This design was run with a modified .lib file in place of the original IHP SG13G2 PDK's. Gate delays, capacitances and power were changed (see the excerpt below), so these are not the results of the original IHP SG13G2. The PDK's .lef, .gds and wire RC files are unchanged.

### src/rtl/expr_string_gen.sv
// expr_string_gen: serializes a packed arithmetic expression (single-digit
// operands, '+'/'*' operators) as an ASCII character stream with a
// valid/ready handshake, one character per accepted beat.
// Optional macro EXPR_EVAL_EN adds an evaluator that reports the value of
// the expression, with '*' binding tighter than '+', once the last digit
// is accepted. When the macro is undefined, result/result_valid are tied
// to zero and no multiplier is built.
module expr_string_gen #(
  parameter int MAX_N = 8,
  parameter int RES_W = 32
) (
  input  logic                 clk,
  input  logic                 clr,
  input  logic                 start,
  input  logic [3:0]           len,
  input  logic [4*MAX_N-1:0]   digits,
  input  logic [MAX_N-2:0]     ops,
  output logic                 busy,
  output logic [7:0]           out,
  output logic                 out_valid,
  input  logic                 out_ready,
  output logic                 out_last,
  output logic                 err,
  output logic [RES_W-1:0]     result,
  output logic                 result_valid
);

  typedef enum logic [1:0] {IDLE, DIGIT, OP, DONE} state_t;

  state_t               state_q, state_d;
  logic [3:0]           idx_q, idx_d;
  logic [3:0]           lenm1_q, lenm1_d;
  logic [4*MAX_N-1:0]   dig_q, dig_d;   // shifts right as digits are consumed
  logic [MAX_N-2:0]     ops_q, ops_d;   // shifts right as operators are consumed
  logic                 busy_q, busy_d;
  logic [7:0]           out_q, out_d;
  logic                 out_valid_q, out_valid_d;
  logic                 out_last_q, out_last_d;
  logic                 err_q, err_d;
`ifdef EXPR_EVAL_EN
  logic                 mul_q, mul_d;   // operator preceding the current digit
  logic [RES_W-1:0]     sum_q, sum_d;
  logic [RES_W-1:0]     prod_q, prod_d;
  logic [RES_W-1:0]     result_q, result_d;
  logic                 result_valid_q, result_valid_d;
  logic [RES_W-1:0]     dv;
`endif

  logic hs;
  assign hs = out_valid_q & out_ready;

  // Illegal digits are sent as '0'.
  function automatic logic [7:0] dchar(input logic [3:0] d);
    return (d > 4'd9) ? 8'h30 : (8'h30 + {4'h0, d});
  endfunction

  // Next-state and next-output logic for the serializer FSM.
  always_comb begin
    state_d     = state_q;
    idx_d       = idx_q;
    lenm1_d     = lenm1_q;
    dig_d       = dig_q;
    ops_d       = ops_q;
    busy_d      = busy_q;
    out_d       = out_q;
    out_valid_d = out_valid_q;
    out_last_d  = out_last_q;
    err_d       = 1'b0;
`ifdef EXPR_EVAL_EN
    mul_d          = mul_q;
    sum_d          = sum_q;
    prod_d         = prod_q;
    result_d       = result_q;
    result_valid_d = 1'b0;
    dv             = RES_W'((dig_q[3:0] > 4'd9) ? 4'd0 : dig_q[3:0]);
`endif
    case (state_q)
      IDLE: begin
        if (start) begin
          if (len < 4'd2 || len > 4'(MAX_N)) begin
            err_d = 1'b1;
          end else begin
            state_d     = DIGIT;
            idx_d       = 4'd0;
            lenm1_d     = len - 4'd1;
            dig_d       = digits;
            ops_d       = ops;
            busy_d      = 1'b1;
            out_d       = dchar(digits[3:0]);
            out_valid_d = 1'b1;
            out_last_d  = 1'b0;
            err_d       = (digits[3:0] > 4'd9);
`ifdef EXPR_EVAL_EN
            mul_d    = 1'b0;
            sum_d    = '0;
            prod_d   = '0;
            result_d = '0;
`endif
          end
        end
      end
      DIGIT: begin
        if (hs) begin
`ifdef EXPR_EVAL_EN
          if (idx_q == 4'd0) begin
            prod_d = dv;
          end else if (mul_q) begin
            prod_d = prod_q * dv;
          end else begin
            sum_d  = sum_q + prod_q;
            prod_d = dv;
          end
`endif
          dig_d      = dig_q >> 4;
          out_last_d = 1'b0;
          if (idx_q == lenm1_q) begin
            state_d     = DONE;
            out_d       = 8'h00;
            out_valid_d = 1'b0;
`ifdef EXPR_EVAL_EN
            result_d       = sum_d + prod_d;
            result_valid_d = 1'b1;
`endif
          end else begin
            state_d = OP;
            out_d   = ops_q[0] ? 8'h2A : 8'h2B;
          end
        end
      end
      OP: begin
        if (hs) begin
`ifdef EXPR_EVAL_EN
          mul_d = ops_q[0];
`endif
          ops_d      = ops_q >> 1;
          idx_d      = idx_q + 4'd1;
          state_d    = DIGIT;
          out_d      = dchar(dig_q[3:0]);
          err_d      = (dig_q[3:0] > 4'd9);
          out_last_d = ((idx_q + 4'd1) == lenm1_q);
        end
      end
      DONE: begin
        state_d = IDLE;
        busy_d  = 1'b0;
      end
      default: state_d = IDLE;
    endcase
  end

  // State and registered outputs; clr clears everything immediately.
  always_ff @(posedge clk or posedge clr) begin
    if (clr) begin
      state_q     <= IDLE;
      idx_q       <= '0;
      lenm1_q     <= '0;
      dig_q       <= '0;
      ops_q       <= '0;
      busy_q      <= 1'b0;
      out_q       <= 8'h00;
      out_valid_q <= 1'b0;
      out_last_q  <= 1'b0;
      err_q       <= 1'b0;
`ifdef EXPR_EVAL_EN
      mul_q          <= 1'b0;
      sum_q          <= '0;
      prod_q         <= '0;
      result_q       <= '0;
      result_valid_q <= 1'b0;
`endif
    end else begin
      state_q     <= state_d;
      idx_q       <= idx_d;
      lenm1_q     <= lenm1_d;
      dig_q       <= dig_d;
      ops_q       <= ops_d;
      busy_q      <= busy_d;
      out_q       <= out_d;
      out_valid_q <= out_valid_d;
      out_last_q  <= out_last_d;
      err_q       <= err_d;
`ifdef EXPR_EVAL_EN
      mul_q          <= mul_d;
      sum_q          <= sum_d;
      prod_q         <= prod_d;
      result_q       <= result_d;
      result_valid_q <= result_valid_d;
`endif
    end
  end

  assign busy      = busy_q;
  assign out       = out_q;
  assign out_valid = out_valid_q;
  assign out_last  = out_last_q;
  assign err       = err_q;
`ifdef EXPR_EVAL_EN
  assign result       = result_q;
  assign result_valid = result_valid_q;
`else
  assign result       = {RES_W{1'b0}};
  assign result_valid = 1'b0;
`endif

endmodule

### config.mk
export PLATFORM = ihp-sg13g2
export DESIGN_NAME = expr_string_gen
export DESIGN_NICKNAME = d
export VERILOG_FILES = /design/src/rtl/expr_string_gen.sv
export SDC_FILE = /design/constraint.sdc
export NUM_CORES = 1
export LEC_CHECK = 0
export BUFFER_PORTS_ARGS = -buffer_cell sg13g2_buf_1
export CORE_MARGIN = 35
export CORE_UTILIZATION = 35
export DETAILED_ROUTE_END_ITERATION = 10
export LIB_FILES = /design/modified/sg13g2_stdcell_typ_1p20V_25C.lib
export PLACE_DENSITY = 0.62
export REMOVE_ABC_BUFFERS = 1
export SLEW_MARGIN = 30
export SYNTH_ARGS = -nofsm -noshare
export SYNTH_HDL_FRONTEND = slang
export SYNTH_SLANG_ARGS = --single-unit
### constraint.sdc
create_clock -name clk -period 1.47 [get_ports clk]
set_clock_uncertainty 0.05 [all_clocks]
set_input_delay 0.294 -clock clk [delete_from_list [all_inputs] [get_ports clk]]
set_output_delay 0.294 -clock clk [all_outputs]
set_load 0.005 [all_outputs]
### ihp-sg13g2_excerpts/config.mk
# Excerpt of ihp-sg13g2/config.mk
# The design's config.mk overrides what is set with ?=.
export DONT_USE_CELLS += \
sg13g2_lgcp_1 \
sg13g2_sighold \
sg13g2_slgcp_1 \
sg13g2_dfrbp_2
export IO_PLACER_V ?= Metal2
export IO_PLACER_H ?= Metal3
export CORE_MARGIN ?= 17.5
export PLACE_DENSITY ?= 0.65
export MIN_ROUTING_LAYER    ?= Metal2
export MAX_ROUTING_LAYER    ?= Metal5
### ihp-sg13g2_excerpts/tech.lef
# Excerpt of ihp-sg13g2/lef/sg13g2_tech.lef
LAYER Metal1
  TYPE ROUTING ;
  DIRECTION HORIZONTAL ;
  PITCH 0.42 ;
  WIDTH 0.16 ;
END Metal1
LAYER Metal2
  TYPE ROUTING ;
  DIRECTION VERTICAL ;
  PITCH 0.48 ;
  WIDTH 0.20 ;
END Metal2
LAYER Metal3
  TYPE ROUTING ;
  DIRECTION HORIZONTAL ;
  PITCH 0.42 ;
  WIDTH 0.20 ;
END Metal3
LAYER Metal4
  TYPE ROUTING ;
  DIRECTION VERTICAL ;
  PITCH 0.48 ;
  WIDTH 0.20 ;
END Metal4
LAYER Metal5
  TYPE ROUTING ;
  DIRECTION HORIZONTAL ;
  PITCH 0.42 ;
  WIDTH 0.20 ;
END Metal5
# Excerpt of ihp-sg13g2/lef/sg13g2_stdcell.lef
SITE CoreSite
  CLASS CORE ;
  SIZE 0.48 BY 3.78 ;
END CoreSite
### ihp-sg13g2_excerpts/setRC.tcl
# Excerpt of ihp-sg13g2/setRC.tcl
# Resistance in kohm and capacitance in pF, per um of wire. Final timing uses extracted values instead.
set_layer_rc -layer Metal2 -resistance 2.53519E-03 -capacitance 1.69121E-04
set_layer_rc -layer Metal3 -resistance 1.54329E-03 -capacitance 1.82832E-04
set_layer_rc -layer Metal4 -resistance 6.31424E-04 -capacitance 1.66454E-04
set_layer_rc -layer Metal5 -resistance 6.84051E-04 -capacitance 8.57431E-05
set_wire_rc -signal -resistance 2.07259E-03 -capacitance 1.73072E-04
set_wire_rc -clock -resistance 2.48603E-03 -capacitance 1.44812E-04
### ihp-sg13g2_excerpts/modified/cells.lib
/* modified .lib: these are not the original PDK's values */
/* An excerpt, not the whole library; the values are the modified ones that the flow read. It holds,
   for a selection of cell families, the type with the most total area after synthesis of the first
   run. It also covers part of the worst setup path after layout of the first run. Delay tables are
   given for some arcs of that path, cut to the rows and columns near its slews and loads. Of an
   arc's conditions, only those that set its delay on the path are kept. Further tables are
   examples, with their first few index points only. Everything else is left out. */
/* /design/modified/sg13g2_stdcell_typ_1p20V_25C.lib (modified) */
library (sg13g2_stdcell_typ_1p20V_25C) {
  delay_model : table_lookup;
  capacitive_load_unit (1,pf);
  leakage_power_unit : "1pW";
  time_unit : "1ns";
  voltage_unit : "1V";
  input_threshold_pct_fall : 50;
  input_threshold_pct_rise : 50;
  nom_voltage : 1.2;
  output_threshold_pct_fall : 50;
  output_threshold_pct_rise : 50;
  slew_lower_threshold_pct_fall : 20;
  slew_lower_threshold_pct_rise : 20;
  slew_upper_threshold_pct_fall : 80;
  slew_upper_threshold_pct_rise : 80;
  power_lut_template (POWER_7x7ds1) {
    variable_1 : input_transition_time;
    variable_2 : total_output_net_capacitance;
  }
  lu_table_template (TIMING_DELAY_7x7ds1) {
    variable_1 : input_net_transition;
    variable_2 : total_output_net_capacitance;
  }
  power_lut_template (passive_POWER_7x1ds1) {
    variable_1 : input_transition_time;
  }
  cell (sg13g2_a21oi_1) {
    area : 9.072;
    cell_leakage_power : 50.3699;
    pin (Y) {
      direction : "output";
      function : "!((A1*A2)+B1)";
      max_capacitance : 0.3;
    }
    pin (A1) {
      direction : "input";
      capacitance : 0.00235086;
      rise_capacitance : 0.00232902;
      fall_capacitance : 0.0023727;
    }
    pin (A2) {
      direction : "input";
      capacitance : 0.0023786;
      rise_capacitance : 0.00241474;
      fall_capacitance : 0.00234246;
    }
    pin (B1) {
      direction : "input";
      capacitance : 0.00224507;
      rise_capacitance : 0.00230006;
      fall_capacitance : 0.00219008;
    }
  }
  cell (sg13g2_a21oi_2) {
    area : 14.5152;
    pin (Y) {
      direction : "output";
      function : "!((A1*A2)+B1)";
      max_capacitance : 0.6;
      timing () {
        related_pin : "A2";
        timing_sense : negative_unate;
        timing_type : combinational;
        cell_rise (TIMING_DELAY_7x7ds1) {
          index_1 ("0.0186, 0.0966");
          index_2 ("0.001, 0.0468, 0.078");
          values ( \
            "0.043856, 0.159722, 0.237406", \
            "0.0675518, 0.188216, 0.266009" \
          );
        }
      }
    }
    pin (A1) {
      direction : "input";
      capacitance : 0.00453417;
      rise_capacitance : 0.00449133;
      fall_capacitance : 0.00457701;
    }
    pin (A2) {
      direction : "input";
      capacitance : 0.00474262;
      rise_capacitance : 0.00481366;
      fall_capacitance : 0.00467158;
    }
    pin (B1) {
      direction : "input";
      capacitance : 0.00439929;
      rise_capacitance : 0.00450969;
      fall_capacitance : 0.00428888;
    }
  }
  cell (sg13g2_and2_1) {
    area : 9.072;
    cell_leakage_power : 111.464;
    pin (X) {
      direction : "output";
      function : "(A*B)";
      max_capacitance : 0.3;
      timing () {
        related_pin : "B";
        timing_sense : positive_unate;
        timing_type : combinational;
        cell_fall (TIMING_DELAY_7x7ds1) {
          index_1 ("0.0186, 0.0966");
          index_2 ("0.001, 0.0234");
          values ( \
            "0.0497703, 0.0955517", \
            "0.0788664, 0.125564" \
          );
        }
      }
    }
    pin (A) {
      direction : "input";
      capacitance : 0.00195777;
      rise_capacitance : 0.00195916;
      fall_capacitance : 0.00195637;
    }
    pin (B) {
      direction : "input";
      capacitance : 0.00195281;
      rise_capacitance : 0.00199391;
      fall_capacitance : 0.00191171;
    }
  }
  cell (sg13g2_buf_1) {
    area : 7.2576;
    cell_leakage_power : 69.4997;
    pin (X) {
      direction : "output";
      function : "A";
      max_capacitance : 0.3;
      internal_power () {
        related_pin : "A";
        rise_power (POWER_7x7ds1) {
          index_1 ("0.0186, 0.0966, 0.174");
          index_2 ("0.001, 0.0234, 0.039");
          values ( \
            "0.00634301, 0.00679811, 0.00678642", \
            "0.00604179, 0.00641481, 0.00650006", \
            "0.00608395, 0.0063576, 0.00636717" \
          );
        }
      }
    }
    pin (A) {
      direction : "input";
      capacitance : 0.00205968;
      rise_capacitance : 0.00208638;
      fall_capacitance : 0.00203299;
    }
  }
  cell (sg13g2_buf_2) {
    area : 9.072;
    pin (X) {
      direction : "output";
      function : "A";
      max_capacitance : 0.6;
      timing () {
        related_pin : "A";
        timing_sense : positive_unate;
        timing_type : combinational;
        cell_rise (TIMING_DELAY_7x7ds1) {
          index_1 ("0.0186, 0.0966, 0.174");
          index_2 ("0.001, 0.0468");
          values ( \
            "0.0454153, 0.102224", \
            "0.0757418, 0.133426", \
            "0.0953637, 0.154247" \
          );
        }
      }
    }
    pin (A) {
      direction : "input";
      capacitance : 0.00238353;
      rise_capacitance : 0.00242333;
      fall_capacitance : 0.00234372;
    }
  }
  cell (sg13g2_dfrbpq_1) {
    area : 48.9888;
    cell_leakage_power : 265.468;
    pin (Q) {
      direction : "output";
      function : "IQ";
      max_capacitance : 0.3;
      timing () {
        related_pin : "CLK";
        timing_sense : non_unate;
        timing_type : rising_edge;
        cell_rise (TIMING_DELAY_7x7ds1) {
          index_1 ("0.0186, 0.0966");
          index_2 ("0.001, 0.0234");
          values ( \
            "0.0859716, 0.121856", \
            "0.106636, 0.142836" \
          );
        }
      }
    }
    pin (CLK) {
      direction : "input";
      capacitance : 0.00240962;
      rise_capacitance : 0.00258333;
      fall_capacitance : 0.00220696;
      internal_power () {
        rise_power (passive_POWER_7x1ds1) {
          index_1 ("0.0186, 0.0966, 0.174");
          values ( \
            "0.0119305, 0.0115133, 0.0115419" \
          );
        }
      }
    }
    pin (D) {
      direction : "input";
      capacitance : 0.00123507;
      rise_capacitance : 0.00122629;
      fall_capacitance : 0.00124386;
    }
    pin (RESET_B) {
      direction : "input";
      capacitance : 0.00442539;
      rise_capacitance : 0.00443403;
      fall_capacitance : 0.00441819;
    }
    ff (IQ,IQN) {
      clear : "RESET_B'";
      clocked_on : "CLK";
      next_state : "D";
    }
  }
  cell (sg13g2_inv_1) {
    area : 5.4432;
    cell_leakage_power : 40.9521;
    pin (Y) {
      direction : "output";
      function : "!(A)";
      max_capacitance : 0.3;
      timing () {
        related_pin : "A";
        timing_sense : negative_unate;
        timing_type : combinational;
        cell_rise (TIMING_DELAY_7x7ds1) {
          index_1 ("0.0186, 0.0966, 0.174");
          index_2 ("0.001, 0.0234");
          values ( \
            "0.0197421, 0.081501", \
            "0.0382401, 0.122284", \
            "0.0474809, 0.154589" \
          );
        }
      }
    }
    pin (A) {
      direction : "input";
      capacitance : 0.0028101;
      rise_capacitance : 0.00286082;
      fall_capacitance : 0.0027594;
    }
  }
  cell (sg13g2_mux2_1) {
    area : 18.144;
    cell_leakage_power : 150.267;
    pin (X) {
      direction : "output";
      function : "(!S*A0)+(S*A1)";
      max_capacitance : 0.3;
      timing () {
        related_pin : "S";
        timing_sense : negative_unate;
        timing_type : combinational;
        when : "(A0 * !A1)";
        cell_fall (TIMING_DELAY_7x7ds1) {
          index_1 ("0.0186, 0.0966, 0.174");
          index_2 ("0.001, 0.0234");
          values ( \
            "0.0887085, 0.130998", \
            "0.110075, 0.152318", \
            "0.12369, 0.165858" \
          );
        }
      }
      internal_power () {
        related_pin : "S";
        rise_power (POWER_7x7ds1) {
          index_1 ("0.0186, 0.0966");
          index_2 ("0.001, 0.0234, 0.039");
          values ( \
            "0.00989368, 0.0103085, 0.0103385", \
            "0.00979412, 0.0101879, 0.0102516" \
          );
        }
      }
    }
    pin (A0) {
      direction : "input";
      capacitance : 0.00255811;
      rise_capacitance : 0.00259717;
      fall_capacitance : 0.00251903;
    }
    pin (A1) {
      direction : "input";
      capacitance : 0.00265384;
      rise_capacitance : 0.00269275;
      fall_capacitance : 0.00261493;
    }
    pin (S) {
      direction : "input";
      capacitance : 0.00464629;
      rise_capacitance : 0.00468886;
      fall_capacitance : 0.00460371;
    }
  }
  cell (sg13g2_nand2_1) {
    area : 7.2576;
    cell_leakage_power : 35.7481;
    pin (Y) {
      direction : "output";
      function : "!(A*B)";
      max_capacitance : 0.3;
      timing () {
        related_pin : "A";
        timing_sense : negative_unate;
        timing_type : combinational;
        cell_rise (TIMING_DELAY_7x7ds1) {
          index_1 ("0.0186, 0.0966");
          index_2 ("0.001, 0.0234, 0.039");
          values ( \
            "0.0120405, 0.046036, 0.0689509", \
            "0.023164, 0.0686419, 0.0923742" \
          );
        }
      }
    }
    pin (A) {
      direction : "input";
      capacitance : 0.00245304;
      rise_capacitance : 0.00248849;
      fall_capacitance : 0.00241759;
    }
    pin (B) {
      direction : "input";
      capacitance : 0.0025314;
      rise_capacitance : 0.00263163;
      fall_capacitance : 0.00243117;
    }
  }
  cell (sg13g2_nor2_1) {
    area : 7.2576;
    cell_leakage_power : 43.9495;
    pin (Y) {
      direction : "output";
      function : "!(A+B)";
      max_capacitance : 0.3;
    }
    pin (A) {
      direction : "input";
      capacitance : 0.00285824;
      rise_capacitance : 0.00283145;
      fall_capacitance : 0.00288503;
    }
    pin (B) {
      direction : "input";
      capacitance : 0.00274392;
      rise_capacitance : 0.0028132;
      fall_capacitance : 0.00267462;
    }
  }
  cell (sg13g2_nor2_2) {
    area : 10.8864;
    pin (Y) {
      direction : "output";
      function : "!(A+B)";
      max_capacitance : 0.3;
      timing () {
        related_pin : "B";
        timing_sense : negative_unate;
        timing_type : combinational;
        cell_fall (TIMING_DELAY_7x7ds1) {
          index_1 ("0.0186, 0.0966");
          index_2 ("0.001, 0.0234");
          values ( \
            "0.0120518, 0.0290423", \
            "0.0235663, 0.0531004" \
          );
        }
      }
    }
    pin (A) {
      direction : "input";
      capacitance : 0.00545512;
      rise_capacitance : 0.00541214;
      fall_capacitance : 0.0054981;
    }
    pin (B) {
      direction : "input";
      capacitance : 0.00526806;
      rise_capacitance : 0.00540605;
      fall_capacitance : 0.00513006;
    }
  }
  cell (sg13g2_o21ai_1) {
    area : 9.072;
    cell_leakage_power : 64.5864;
    pin (Y) {
      direction : "output";
      function : "!((A1+A2)*B1)";
      max_capacitance : 0.3;
      timing () {
        related_pin : "A1";
        timing_sense : negative_unate;
        timing_type : combinational;
        cell_rise (TIMING_DELAY_7x7ds1) {
          index_1 ("0.0186, 0.0966, 0.174");
          index_2 ("0.001, 0.0234");
          values ( \
            "0.0568153, 0.190083", \
            "0.0810461, 0.217627", \
            "0.0968014, 0.2412" \
          );
        }
      }
    }
    pin (A1) {
      direction : "input";
      capacitance : 0.00269724;
      rise_capacitance : 0.00277134;
      fall_capacitance : 0.00262314;
    }
    pin (A2) {
      direction : "input";
      capacitance : 0.00267248;
      rise_capacitance : 0.00282203;
      fall_capacitance : 0.00252293;
    }
    pin (B1) {
      direction : "input";
      capacitance : 0.0025677;
      rise_capacitance : 0.0026397;
      fall_capacitance : 0.00249571;
    }
  }
  cell (sg13g2_or2_1) {
    area : 9.072;
    cell_leakage_power : 87.3202;
    pin (X) {
      direction : "output";
      function : "(A+B)";
      max_capacitance : 0.3;
      timing () {
        related_pin : "A";
        timing_sense : positive_unate;
        timing_type : combinational;
        cell_rise (TIMING_DELAY_7x7ds1) {
          index_1 ("0.0186, 0.0966");
          index_2 ("0.001, 0.0234");
          values ( \
            "0.0383294, 0.0831919", \
            "0.0636007, 0.108819" \
          );
        }
      }
    }
    pin (A) {
      direction : "input";
      capacitance : 0.00246875;
      rise_capacitance : 0.0024593;
      fall_capacitance : 0.00247819;
    }
    pin (B) {
      direction : "input";
      capacitance : 0.00229712;
      rise_capacitance : 0.00234896;
      fall_capacitance : 0.00224527;
    }
  }
  cell (sg13g2_tielo) {
    area : 7.2576;
    cell_leakage_power : 25.4531;
    pin (L_LO) {
      direction : "output";
      function : "0";
    }
  }
  cell (sg13g2_xor2_1) {
    area : 14.5152;
    cell_leakage_power : 123.827;
    pin (X) {
      direction : "output";
      function : "(A^B)";
      max_capacitance : 0.3;
      timing () {
        related_pin : "A";
        timing_sense : non_unate;
        timing_type : combinational;
        cell_rise (TIMING_DELAY_7x7ds1) {
          index_1 ("0.0186, 0.0966, 0.174");
          index_2 ("0.001, 0.0234");
          values ( \
            "0.0311249, 0.101054", \
            "0.04629, 0.118597", \
            "0.0555705, 0.133364" \
          );
        }
      }
    }
    pin (A) {
      direction : "input";
      capacitance : 0.00563036;
      rise_capacitance : 0.00569738;
      fall_capacitance : 0.00556334;
    }
    pin (B) {
      direction : "input";
      capacitance : 0.0050329;
      rise_capacitance : 0.00511243;
      fall_capacitance : 0.00495336;
    }
  }
}
Results with the modified .lib:
## Yosys cells after proc, flatten, opt, wreduce, memory -nomap -nowiden

Cells that the tools add are included.

| operators by class | value |
|---|---|
| $add $sub $neg | 4 |
| multipliers | 0 |
| div/mod/pow operators | 0 |
| order comparisons | 4 |
| equality and inequality tests | 10 |
| shifts and indexed selects | 0 |
| mux-type cells | 42 |
| bitwise operators | 2 |
| reductions and logical operators | 13 |

Operator list:

| kind | number |
|---|---|
| 2-to-1 mux 32 bit | 3 |
| one-hot mux 32 bit (2 select lines) | 1 |
| 2-to-1 mux 7 bit | 5 |
| 2-to-1 mux 8 bit | 4 |
| one-hot mux 8 bit (3 select lines) | 1 |
| adder 6 x 4 -> 7 bit, first input constant | 2 |
| one-hot mux 7 bit (2 select lines) | 1 |
| 2-to-1 mux 1 bit | 13 |
| > comparator 4 bit, second input constant | 3 |
| 2-to-1 mux 4 bit | 3 |
| AND reduction 4 bit | 3 |
| inequality test 2 bit, second input constant | 5 |
| AND reduction 5 bit | 2 |
| == test 4 bit | 2 |
| 2-to-1 mux 2 bit | 4 |
| one-hot mux 2 bit (4 select lines) | 1 |
| one-hot mux 4 bit (2 select lines) | 1 |
| 2-to-1 mux 6 bit | 1 |
| one-hot mux 1 bit (2 select lines) | 3 |
| AND reduction 3 bit | 2 |
| nonzero test 2 bit | 3 |
| adder 4 x 1 -> 4 bit, second input constant | 1 |
| == test 2 bit, second input constant | 2 |
| < comparator 4 x 2 -> 1 bit, second input constant | 1 |
| other kinds (8) | 8 |

| word-level totals | value |
|---|---|
| register bits | 61 |
| latch bits | 0 |
| memory bits (writable) | 0 |
| bits in read-only memories | 0 |
| bits of input ports | 47 |
| output and inout bits | 45 |
| logic and storage cells | 85 |
| memories | 0 |

## Longest topological paths before layout

Gate-level depths: netlist of the first run.

| logic depth | value |
|---|---|
| depth in word-level cells | 5 |
| mapped depth | 8 |
| mapped depth without buffers | 5 |

## Least setup slack after synthesis of the first run

No wires, ideal clock.

| path | value |
|---|---|
| path kind | input -> register |
| start point | input port len[1] |
| end point | register dig_q[10] |
| library setup time | 0.065 ns |
| arrival time | 0.780 ns |
| required time | 1.355 ns |
| slack | 0.575 ns |
| stages on the path | 5 |
| path buffers | 1 |
| cell sequence | nor2_1 -> mux2_1 -> a21oi_2 -> buf_8 -> mux2_1 |

| between the ends | value |
|---|---|
| cells in the longest elaborated chain, start to end | 4 |
| elaborated cells between the ends (all ways) | 5 |
| classes of those cells | 2 x order compare; 1 x eq/ne; 2 x reduce/logical |

RTL lines:

| element | line | text |
|---|---|---|
| from (decl) | 15 | `input logic [3:0] len,` |
| < comparator 4 x 2 -> 1 bit / > comparator 4 bit (equally long branches) | 80 | `if (len < 4'd2 \|\| len > 4'(MAX_N)) begin` |
| logical OR 1 bit * | 80 |  |
| inequality test 2 bit (no line) * | n/a |  |
| AND reduction 4 bit (no line) * | n/a |  |
| to (signal assigned) | 175 | `dig_q <= dig_d;` |
| to (decl) | 33 | `logic [4*MAX_N-1:0] dig_q, dig_d;` |

Every way passes the cells marked *; elsewhere a longest branch is shown, timed or not.
A chain may end at the register's enable or synchronous reset.

## Worst setup path in the final report of the first run

| path | value |
|---|---|
| start point | register state_q[1] |
| end point | register dig_q[12] |

| between the ends | value |
|---|---|
| cells in the longest elaborated chain, start to end | 3 |
| elaborated cells between the ends (all ways) | 8 |
| classes of those cells | 4 x eq/ne; 1 x mux; 3 x reduce/logical |

RTL lines:

| element | line | text |
|---|---|---|
| from (decl) | 30 | `state_t state_q, state_d;` |
| from (signal assigned) | 172 | `state_q <= state_d;` |
| == test 2 x 1 -> 1 bit / logical NOT 2 bit (equally long branches) | 77 | `case (state_q)` |
| inequality test 2 bit (no line) / nonzero test 2 bit (equally long branches) | n/a |  |
| AND reduction 4 bit (no line) | n/a |  |

Several ways; a longest one is shown, not always the timed one.

## The excerpt's cells in the synthesized netlist of the first run

Instances and area:

| library cell | number | total area (um2) |
|---|---|---|
| dfrbpq_1 | 59 | 2890.3 |
| mux2_1 | 74 | 1342.7 |
| buf_1 | 40 | 290.3 |
| o21ai_1 | 19 | 172.4 |
| nand2_1 | 20 | 145.2 |
| nor2_1 | 13 | 94.3 |
| xor2_1 | 6 | 87.1 |
| inv_1 | 12 | 65.3 |
| a21oi_1 | 6 | 54.4 |
| and2_1 | 4 | 36.3 |
| a21oi_2 | 2 | 29.0 |
| buf_2 | 3 | 27.2 |
| nor2_2 | 2 | 21.8 |
| or2_1 | 2 | 18.1 |
| tielo | 1 | 7.3 |
| other types (16) | 41 | 515.1 |
| total | 304 | 5796.8 |

## Cell delays on the worst setup path of the routed design of the first run

With extracted wires. A load is pins plus wire; the timer also models wire resistance, so a delay can differ from the table's value at that load.

| start of the path | value |
|---|---|
| path kind | register -> register |
| clock arrival at the launching flip-flop | 0.2465 ns |

Arc by arc:

| library cell | pins | transitions | wire delay to the input (ns) | input transition (ns) | fanout | load (pF) | arc delay (ns) | output arrival (ns) |
|---|---|---|---|---|---|---|---|---|
| dfrbpq_1 | CLK to Q | rise to rise | 0.0000 | 0.0219 | 6 | 0.0227 | 0.1214 | 0.3680 |
| buf_1 | A to X | rise to rise | 0.0002 | 0.0543 | 6 | 0.0214 | 0.1011 | 0.4693 |
| nor2_2 | B to Y | rise to fall | 0.0002 | 0.0766 | 2 | 0.0053 | 0.0257 | 0.4952 |
| and2_1 | B to X | fall to fall | 0.0000 | 0.0188 | 4 | 0.0174 | 0.0834 | 0.5786 |
| a21oi_2 | A2 to Y | fall to rise | 0.0002 | 0.0509 | 6 | 0.0278 | 0.1225 | 0.7013 |
| buf_2 | A to X | rise to rise | 0.0002 | 0.1181 | 6 | 0.0329 | 0.1214 | 0.8229 |
| buf_2 | A to X | rise to rise | 0.0005 | 0.0631 | 8 | 0.0439 | 0.1159 | 0.9394 |
| mux2_1 | S to X | rise to fall | 0.0004 | 0.0796 | 1 | 0.0027 | 0.1087 | 1.0484 |

| at the end point | value |
|---|---|
| arrival time | 1.0484 ns |
| required time | 1.6051 ns |
| slack | 0.5567 ns |

Results with the modified .lib:
==> results.md, run 1 <==
Outcome:
- The run finished, with violations left.
- The final reports fail on max-fanout violations.

Setup path:
- The signal on the critical path passes through buf_1 -> nor2_2 -> and2_1 -> a21oi_2 -> buf_2 -> buf_2 -> mux2_1.
- The critical register-to-register path startpoint is state_q[1].
- The most repeated library cell on the critical path is buf_2.
- The path type of the worst setup path is reg -> reg.
- Together, buffers and inverters on the worst path number 3.
- The launching element of the worst setup path is state_q[1].
- The critical path runs through a total of 7 cells.
- The data required time at the worst endpoint is approximately 1600 ps.
- The number of cells on the worst reg-to-reg path is 7.
- The kind of start point of the critical path is a register.
- The worst endpoint data arrival time is between 1000 and 1500 ps.
- The slowest stage of the critical path belongs to the cell dfrbpq_1.
- The endpoint type of the worst setup path is a register.
- The cell family with the largest share of critical-path delay is buffers and inverters.
- The delay contributed by the slowest stage of the critical path is between 100 and 150 ps.
- The reg-to-reg endpoint is dig_q[12].
- Setup slack on the worst reg-to-reg path comes out at 560 ps.
- The destination of the critical timing path is dig_q[12].
- The maximum fanout along the worst path is 8.

Logic synthesis:
- Summing every instance area after synthesis gives about 5800 sq um.
- The number of flip-flops and latches in the synthesized netlist is between 50 and 60.
- In this run the mean area of a mapped cell was 19.1 sq um.
- After synthesis, flip-flops and latches occupy 49.9% of the total area.
- The share of synthesized area in the top cell type comes to roughly half.
- For this run, the number of Yosys warnings is 1.
- The cell with the most instances after synthesis is mux2_1.
- Among all flip-flop cells after synthesis, the most frequent one is dfrbpq_1.
- The count of different cell masters after synthesis is 31.
- By count the netlist is led by mux2_1 (74), dfrbpq_1 (59), buf_1 (40), nand2_1 (20), o21ai_1 (19).
- The biggest area contributor in the post-synthesis netlist is dfrbpq_1.
- Counting every instance in the synthesized netlist gives 304.
- By area the synthesized netlist is led by dfrbpq_1 (50%), mux2_1 (23%), buf_1 (5.0%), o21ai_1 (3.0%), nand2_1 (2.5%).

STA:
- Setup repair after global routing left no endpoint under its margin.
- The ratio of final minimum period to clock period is around 62%.
- The max-fanout violation count is 1.
- After routing, the total negative slack on setup checks comes to 0 ps.
- The worst relative slew slack is just over 90%.
- The highest attainable clock frequency is 1.09 GHz.
- The final-report hold violation count was 0.
- On the final layout, the worst hold slack is around 100 ps.
- The count of endpoints failing setup in the final report is 0.
- The slew at the pin closest to its max-slew limit is approximately 200 ps.
- The count of final max-slew check failures is 0.
- For the finished layout, the period the worst path requires is between 900 and 1000 ps.
- Across all setup checks in the final design, the least slack found is approximately 560 ps.

CTS:
- The maximum clock insertion buffer count is 2.
- The sink count of the clock tree is 59.
- After clock tree synthesis, the flow added hold-fix buffers numbering 0.
- The later pin in the worst-skew pair is clocked with a latency of about 250 ps.
- The number of gates resized after CTS was 0.
- After clock tree synthesis, the setup repair step added 0 buffers.
- TritonCTS built the clock tree.
- The clock root buffer master is buf_4.
- The number of clock buffers added by TritonCTS is 17.
- The number of H-tree branching levels is 4.
- Clock-pin slew was measured on the worst setup and hold paths at ~20 ps.

Floorplan:
- The initial cell density of the core is between 30% and 40%.
- The floorplan die width is 199 um.
- between 90 and 100 I/O pins were placed.
- The placement row count is 33.
- The total area inside the core boundary comes to roughly 16,000 sq um.
- The die boundary height is a little under 200 um.
- The die footprint is roughly 40,000 sq um.
- The number of tap cells added at floorplan is 0.

Drt:
- The count of nets left with antenna violations once routing finished came out at 0.
- The via total after detailed routing is 2,178.
- The violation count after the first detailed-routing iteration is 62.
- In the detailed route, the total length drawn on Metal3 is around 5.7 mm.
- In the routed design, unresolved DRC markers number 0.
- Summed over all layers, the routed wires come to ~12 mm.
- The first detailed-routing pass took 4 iterations.
- The routed design uses around 50 um of Metal4 wire.
- Dividing the detail-routed wire length by the instance count gives 31.3 um.
- The Metal2 wire length is 6.47 mm.
- The via count normalized by instance count is roughly 5.6.

Power:
- The design draws 6.71 mW.
- IR analysis of the VDD net gives a maximum drop of 14,300 uV.
- The power density relative to cell area is 1010 nW/um^2.
- The standby leakage power is 282 nW.

GRT:
- The number of global-route vias before repair is 2,439.
- The first-pass GRT wire length is between 15 and 20 mm.
- The number of antenna violations at the first check in global routing is 0.
- In the global route stage, overall resource usage came out at 4.25%.
- Entering global routing, the biggest net connects 17 pins.
- After global routing the overflow that remains totals 0.

Layout:
- The number of antenna cells inserted is 0.
- Fill cells in the final layout number between 1,000 and 1,500.
- The area added between synthesis and finish is 14.5%.
- The final layout contains roughly 440 nets.
- Cells with a size suffix above 1 make up about 7.9% of the layout.

Hold path:
- The path class of the tightest hold or removal check is reg -> reg.
- Counting instances, the worst hold path has a depth of 2.

Placement:
- The worst-case setup slack after placement is between 300 and 400 ps.
- Once detailed placement completed, the half-perimeter wirelength came to ~10 mm.
- The count of buffers added on input and output ports is 56.
- The placer's final routability congestion estimate is around 0.54.

Run:
- The number of max-capacitance violations reported is 0.
how the worst min path moves through the flow:
stage                         start         to  slack (ps)
after floorplan            ops_q[6]   ops_q[6]          90
after global placement    dig_q[29]  dig_q[29]         100
after detailed placement  dig_q[29]  dig_q[29]         100
after CTS                    ops[6]   ops_q[6]         100
after global routing         ops[6]   ops_q[6]          90
final                     dig_q[28]  dig_q[28]         100
registers in the layout (all words and copies together) (netlist names):
| signal | count |
|---|---|
| out_last | 1 |
| dig_q | 32 |
| state_q | 2 |
| busy | 1 |
| lenm1_q | 4 |
| ops_q | 7 |
| err | 1 |
| idx_q | 4 |
| out | 6 |
| out_valid | 1 |
kinds of logic after synthesis:
logic type | Yosys count | share of synthesized area, %
muxes | 74 | 23.2
other | 1 | 0.125
AOI/OAI and AO/OA | 34 | 5.82
buffers and inverters | 61 | 8.89
DFF | 59 | 49.9
and+or+nand+nor | 68 | 10.4
xor gates and xnor gates | 7 | 1.75
cell usage in the layout (no fill, tap or decap), drive strengths merged:
cell and n:
nor4 3, a221oi 1, or2 2, xnor2 1
dfrbpq 59, nand3 2, a22oi 5, nand3b 3
nor3 3, nor2b 6, nand2b 6, and2 4
mux2 74, or3 1, buf 103, tielo 35
o21ai 19, nand2 20, a21o 1, a21oi 8
xor2 6, inv 12, nand4 3, nor2 15
final cells by class:
class	count	area [sq um]	area share, %
multi-input combinational	183	2380	35.9
timing repair buffer	81	608	9.16
inverter	12	65.3	0.984
tie	35	254	3.83
sequential	59	2890	43.5
clock buffer	22	437	6.59
layer usage:
metal	track usage [%]	part of all wire, %
Metal5	0	0
Metal3	7.54	47
Metal4	0	0.41
Metal2	9.67	53
metrics by stage:
stage | instance area (sq um) | instances | util (%)
floorplan | 5590 | 289 | -
global placement | 6200 | 370 | 38.6
detailed placement | 6200 | 370 | 38.6
CTS | 6640 | 392 | 41.4
global route | 6640 | 392 | 41.4
finish | 6640 | 392 | 41.4
tightest hold or removal path, cell delays in order, from the launching register on:
cell and delay, ps:
dfrbpq_1 90, nand2_1 20, o21ai_1 30
report_power, final:
group	internal, mW	total, mW	switching, mW
clock network	0.972	1.39	0.421
registers	3.35	3.59	0.233
logic	1.08	1.73	0.642
total	5.41	6.71	1.30
Note: power is estimated with default switching activity, not from simulation.
==> run 2, diff against run 1 <==
==> constraint.sdc (replaced) <==
create_clock -name clk -period 0.95 [get_ports clk]
set_clock_uncertainty 0.05 [all_clocks]
set_input_delay 0.19 -clock clk [delete_from_list [all_inputs] [get_ports clk]]
set_output_delay 0.19 -clock clk [all_outputs]
set_load 0.005 [all_outputs]
Results with the modified .lib:
==> results.md, run 2 (synthesized netlist as in run 1, its figures left out) <==
Outcome:
- The flow ran to the end, but the final reports show violations.
- The checks that failed: max-fanout violations.

Power:
- The peak supply drop is 26,200 uV (+84%).
- The power density relative to cell area came to 1540 nW/um^2 (+53%).
- The standby leakage power was 282 nW (about the same).

CTS:
- The number of buffers inserted during clock tree synthesis was 17 (unchanged).
- The clock latency reported for the late side of the worst-skew pair is 250 ps (about the same).
- The post-CTS repair timing setup buffer count is 0 (unchanged).
- The hold buffer count at CTS came to 1 (+1).
- The number of H-tree branching levels is 4 (unchanged).
- TritonCTS built the clock tree.
- The post-CTS clock slew at the launch and capture registers of the worst setup and hold paths is 20 ps (about the same).
- The maximum clock insertion buffer count came to 2 (unchanged).
- The sink count of the clock tree was 59 (unchanged).
- The clock root buffer master is buf_4.
- The number of cells upsized or downsized after cts is 0 (unchanged).

Setup path:
- The maximum fanout along the worst path is 8 (unchanged).
- The most repeated library cell on the critical path is mux2_1.
- The endpoint type of the worst setup path is a register.
- Walking the worst path, the cells encountered are nand2b_1 -> buf_4 -> buf_1 -> mux2_1 -> mux2_1.
- The delay contributed by the slowest stage of the critical path was 160 ps (+40 ps).
- For this design, the slowest cell found on the critical path is buf_1.
- The data required time at the worst endpoint came to 1090 ps (-520 ps).
- The worst endpoint data arrival time was 920 ps (-130 ps).
- The worst setup path is launched from a register.
- The critical path is of the reg -> reg type.

Run:
- The number of max-capacitance violations reported was 0 (unchanged).

Layout:
- The layout cell share with drive strength beyond 1 came to 9.70% (+1.8 points).
- The top cell types in the final layout, fill and taps aside, are buf_1 (78), mux2_1 (74), dfrbpq_1 (59).
- Leaving out fill and tap cells, the most frequent cell in the layout is buf_1.
- The post-layout instance count excluding filler cells is 402 (+2.6%).
- The count of nets after finishing is 446 (+2.3%).
- The number of flip-flops in the largest register is 32 (unchanged).
- The number of antenna cells inserted was 0 (unchanged).
- The utilization after layout is 42.5% (+1.2 points).
- The number of filler cells placed in the layout is 975 (-4.3%).
- The area added between synthesis and finish is 17.8%.
- The register containing the most flip-flops in the final layout is dig_q.

STA:
- The count of final max-slew check failures came to 0 (unchanged).
- The minimum period implied by the final worst setup slack is 782 ps (-131 ps).
- The ratio of final minimum period to clock period came to 82.3% (+20 points).
- The final-report hold violation count is 0 (unchanged).
- Setup repair after global routing left no endpoint under its margin.
- The max-fanout violation count came to 1 (unchanged).
- The highest attainable clock frequency came to 1.28 GHz (+17%).
- The slew at the pin closest to its max-slew limit is 176 ps (-21.9 ps).
- The worst relative slew slack came to 93.0% (+0.87 points).
- The count of endpoints failing setup in the final report is 0 (unchanged).

Floorplan:
- The placement row count is 33 (unchanged).
- The number of tap cells added at floorplan is 0 (unchanged).
- The area inside the core boundary is 16,000 sq um (unchanged).
- The floorplan die width is 199 um (unchanged).
- The initial cell density of the core came to 36.1% (unchanged).
- The die boundary height is 199 um (unchanged).
- The die footprint is 39,500 sq um (unchanged).
- The total I/O pin count was 92 (unchanged).

Drt:
- The via count normalized by instance count is 5.46 (-1.7%).
- The routed length per instance was 30.0 um (-4.1%).
- The number of nets with antenna violations after routing is 0 (unchanged).
- The total DRC errors in the routed layout is 0 (unchanged).
- The violation count after the first detailed-routing iteration was 74 (+19%).
- The detailed-route wire length is 12.1 mm (-1.6%).
- The first-pass iteration count of the detailed router is 4 (unchanged).
- The via total after detailed routing was 2,195 (+0.78%).

GRT:
- The largest net degree at the start of global routing was 17 (unchanged).
- The total global routing overflow was 0 (unchanged).
- The number of global-route vias before repair is 2,490 (+2.1%).
- The number of antenna violations at the first check in global routing came to 0 (unchanged).
- The first-pass GRT wire length came to 18.1 mm (about the same).
- The aggregate global-route resource usage came to 4.25% (unchanged).

Placement:
- The placer's final routability congestion estimate is 0.540 (-0.50%).
- The total half-perimeter wirelength after legalization and detailed placement is 10.0 mm (-0.19%).
- The count of input and output buffers is 56 (unchanged).
- The total placed cells including tap cells came to 378 (+2.2%).

Hold path:
- The tightest min-delay check is of the in -> reg type.
-- run 2: metrics by stage --
step | setup slack [ps] | TNS, ps | total power [mW] | area [sq um] | hold slack (ps)
2_1_floorplan | -209 | -17920 | 7.58 | 5590 | 94.6
3_3_place_gp | 39.3 | 0 | 8.34 | 6360 | 99.9
3_5_place_dp | 18.0 | 0 | 8.40 | 6360 | 104
4_1_cts | 166 | 0 | 10.6 | 6810 | 7.26
5_1_grt | 121 | 0 | 11.1 | 6830 | 14.2
6_report | 168 | 0 | 10.5 | 6830 | 22.3
-- run 2: layer usage --
| layer | part of all wire [%] | GRT usage, % | routed length (um) |
|---|---|---|---|
| Metal4 | 0.35 | 0 | 42 |
| Metal2 | 52 | 9.70 | 6240 |
| Metal3 | 48 | 7.51 | 5770 |
| Metal5 | 0 | 0 | 0 |
-- run 2: worst paths after layout --
| kind | from | endpoint | slack [ps] | cells past startpoint |
|---|---|---|---|---|
| min in group asynchronous | clr | lenm1_q[2] | 120 | 3 |
| max in group asynchronous | clr | dig_q[18] | 520 | 4 |
| hold reg to reg | dig_q[28] | dig_q[28] | 100 | 2 |
| hold / removal | digits[30] | dig_q[30] | 20 | 3 |
| setup / recovery | state_q[1] | dig_q[12] | 170 | 5 |
| setup reg to reg | state_q[1] | dig_q[12] | 170 | 5 |
-- run 2: report_power, final --
group	switching, mW	total [mW]	internal [mW]
sequential	0.359	5.55	5.19
clock	0.671	2.18	1.50
combinational	1.00	2.82	1.81
-- run 2: final cells by class --
| class | instances | area [sq um] | share of cell area (%) |
|---|---|---|---|
| tie | 35 | 254 | 3.72 |
| multi-input combinational | 183 | 2380 | 34.9 |
| inverter | 12 | 65.3 | 0.957 |
| timing repair buffer | 91 | 797 | 11.7 |
| sequential | 59 | 2890 | 42.3 |
| clock buffer | 22 | 437 | 6.40 |
-- run 2: critical path: cells and delay by family, from the launching register on --
family | cells | cell delay [ps]
buffers and inverters | 2 | 270
flip-flops | 1 | 130
multiplexers | 2 | 200
AND/OR/NAND/NOR | 1 | 80
==> run 3, diff against run 2 <==
==> constraint.sdc (replaced) <==
create_clock -name clk -period 0.8 [get_ports clk]
set_clock_uncertainty 0.05 [all_clocks]
set_input_delay 0.16 -clock clk [delete_from_list [all_inputs] [get_ports clk]]
set_output_delay 0.16 -clock clk [all_outputs]
set_load 0.005 [all_outputs]
Results with the modified .lib:
==> results.md, run 3 (synthesized netlist as in run 1, its figures left out) <==
Outcome:
- The run finished, with violations left.
- The final reports fail on max-fanout violations.

Power:
- The standby leakage power was 281 nW (-0.46%).
- The power density relative to cell area is 1790 nW/um^2 (+16%).
- The peak supply drop came to 17,000 uV (-35%).
- The sequential cell fraction of total power came to 52.3% (-0.3 points).
- The sum of internal, switching and leakage power was 12.6 mW (+19%).
- The combinational share of power is 27.3% (+0.6 points).
- The clock network fraction of design power is 20.4% (-0.2 points).
- The internal power component is 10.2 mW (+20%).
- The switching power summed over all nets is 2.41 mW (+19%).
- The proportion of total power due to net switching is 19.2% (-0.12 points).

GRT:
- The number of antenna violations at the first check in global routing is 0 (unchanged).
- The total global routing overflow is 0 (unchanged).
- The largest net degree at the start of global routing is 17 (unchanged).
- The first-pass GRT wire length is 18.3 mm (+0.64%).
- The aggregate global-route resource usage came to 4.29% (+0.037 points).
- The number of global-route vias before repair is 2,599 (+4.4%).

STA:
- The worst setup slack after layout was 76.2 ps (-91.5 ps).
- Setup repair after global routing left no endpoint under its margin.
- The minimum period implied by the final worst setup slack is 724 ps (-58.5 ps).
- The ratio of final minimum period to clock period was 90.5% (+8.1 points).
- The max-fanout violation count is 1 (unchanged).
- The setup total negative slack is 0 ps (unchanged).
- The count of final max-slew check failures is 0 (unchanged).
- The slew at the pin closest to its max-slew limit is 163 ps (-13.0 ps).
- The final-report hold violation count is 0 (unchanged).
- The count of endpoints failing setup in the final report came to 0 (unchanged).
- The highest attainable clock frequency is 1.38 GHz (+8.1%).
- The worst relative slew slack is 93.5% (+0.52 points).

Floorplan:
- The placement row count is 33 (unchanged).
- The number of tap cells added at floorplan came to 0 (unchanged).
- The total I/O pin count came to 92 (unchanged).
- The area inside the core boundary came to 16,000 sq um (unchanged).
- The die boundary height is 199 um (unchanged).
- The initial cell density of the core is 36.1% (unchanged).
- The die footprint is 39,500 sq um (unchanged).
- The floorplan die width came to 199 um (unchanged).

Layout:
- Ranked by flip-flop count, first place goes to dig_q.
- The number of filler cells placed in the layout is 953 (-2.3%).
- The area added between synthesis and finish is 21.2%.
- The final standard cell area without fillers is 7030 sq um (+2.9%).
- The number of antenna cells inserted is 0 (unchanged).
- The utilization after layout came to 43.8% (+1.2 points).
- The number of flip-flops in the largest register is 32 (unchanged).
- The count of nets after finishing was 458 (+2.7%).
- Leaving out fill and tap cells, the most frequent cell in the layout is buf_1.
- The layout cell share with drive strength beyond 1 is 11.6% (+1.9 points).
- The top cell types in the final layout, fill and taps aside, are buf_1 (76), mux2_1 (74), dfrbpq_1 (59).

Setup path:
- The cell family with the largest share of critical-path delay is buffers and inverters.
- The worst setup path is captured at a register.
- The maximum fanout along the worst path was 8 (unchanged).
- Among all stages on the critical path, the largest delay is contributed by dfrbpq_1.
- The number of buffers and inverters on the critical path was 2 (unchanged).
- The signal on the critical path passes through nor2_2 -> and2_1 -> a21oi_2 -> buf_8 -> buf_1 -> mux2_1.
- The number of cells on the worst reg-to-reg path is 6 (+1).
- The number of stages on the worst setup path came to 6 (+1).
- The delay contributed by the slowest stage of the critical path is 130 ps (-30 ps).
- The kind of start point of the critical path is a register.
- The worst setup path is of the reg -> reg kind.
- The data required time at the worst endpoint is 940 ps (-150 ps).
- The worst endpoint data arrival time is 860 ps (-60 ps).

Hold path:
- The min-delay analysis places its worst path in the category in -> reg.
- The number of cells traversed by the worst hold path was 3 (unchanged).

Drt:
- The routed length per instance is 29.5 um (-1.7%).
- The number of nets with antenna violations after routing came to 0 (unchanged).
- The total DRC errors in the routed layout is 0 (unchanged).
- The violation count after the first detailed-routing iteration is 63 (-15%).
- The via count normalized by instance count came to 5.36 (-1.8%).
- The detailed-route wire length came to 12.2 mm (+1.2%).
- The first-pass iteration count of the detailed router is 4 (unchanged).
- The via total after detailed routing is 2,219 (+1.1%).

CTS:
- The number of buffers inserted during clock tree synthesis is 17 (unchanged).
- The number of cells upsized or downsized after cts is 0 (unchanged).
- The clock root buffer master is buf_4.
- The post-CTS clock slew at the launch and capture registers of the worst setup and hold paths was 20 ps (about the same).
- The CTS tree is built.
- The sink count of the clock tree is 59 (unchanged).
- The clock latency reported for the late side of the worst-skew pair is 250 ps (about the same).
- The number of H-tree branching levels is 4 (unchanged).
- The maximum clock insertion buffer count is 2 (unchanged).

Placement:
- The placer's final routability congestion estimate was 0.541 (+0.31%).
- The count of input and output buffers is 56 (unchanged).
- The total half-perimeter wirelength after legalization and detailed placement is 10.1 mm (+0.79%).
- The worst-case setup slack after placement is -34.0 ps (-52.0 ps).
- The area of placed instances is 6470 sq um (+1.8%).

Run:
- The number of max-capacitance violations reported is 0 (unchanged).
## run 3: power by group through the flow
| stage | logic, mW | clock network, mW | registers, mW |
|---|---|---|---|
| finish | 3.43 | 2.56 | 6.58 |
| CTS | 3.45 | 2.62 | 6.60 |
| global placement | 3.35 | 0 | 6.61 |
| global route | 3.74 | 2.76 | 6.69 |
| detailed placement | 3.42 | 0 | 6.62 |
| floorplan | 2.48 | 0 | 6.51 |
## run 3: final timing paths
kind                             end        from  slack (ps)
max                        dig_q[27]  state_q[1]          80
min                         ops_q[2]      ops[2]          30
max reg2reg                dig_q[27]  state_q[1]          80
min reg2reg                dig_q[28]   dig_q[28]         100
max in group asynchronous  dig_q[31]         clr         420
min in group asynchronous   ops_q[6]         clr          50
## run 3: stage by stage
stage | cells | hold WS (ps)
2_1_floorplan | 289 | 94.6
3_3_place_gp | 385 | 99.9
3_5_place_dp | 385 | 102
4_1_cts | 413 | 9.28
5_1_grt | 414 | 12.2
6_report | 414 | 34.3
## run 3: tightest hold or removal path, delay by kind of cell
kind	cells	cell delay, ps
buffers and inverters	1	40
muxes	2	100
## run 3: routing by layer
layer	vias up	GRT usage, %	routed length, um
Metal1	1234	-	-
Metal2	975	9.72	6340
Metal3	10	7.63	5820
Metal4	0	0	43
Metal5	-	0	0
## run 3: area by class of cell
cell class | instances | area (sq um) | area share, %
clock buffers | 22 | 437 | 6.22
flip-flops and latches | 59 | 2890 | 41.1
repair buffers | 103 | 994 | 14.2
multi-input cells | 183 | 2380 | 33.9
inverters | 12 | 65.3 | 0.930
tie cells | 35 | 254 | 3.62
## run 3: what timing repair did
item / CTS / global route
setup endpoints to repair: 0 / 0
hold buffers: 6 / 1
hold endpoints to repair: 6 / 1
setup buffers: 0 / 0
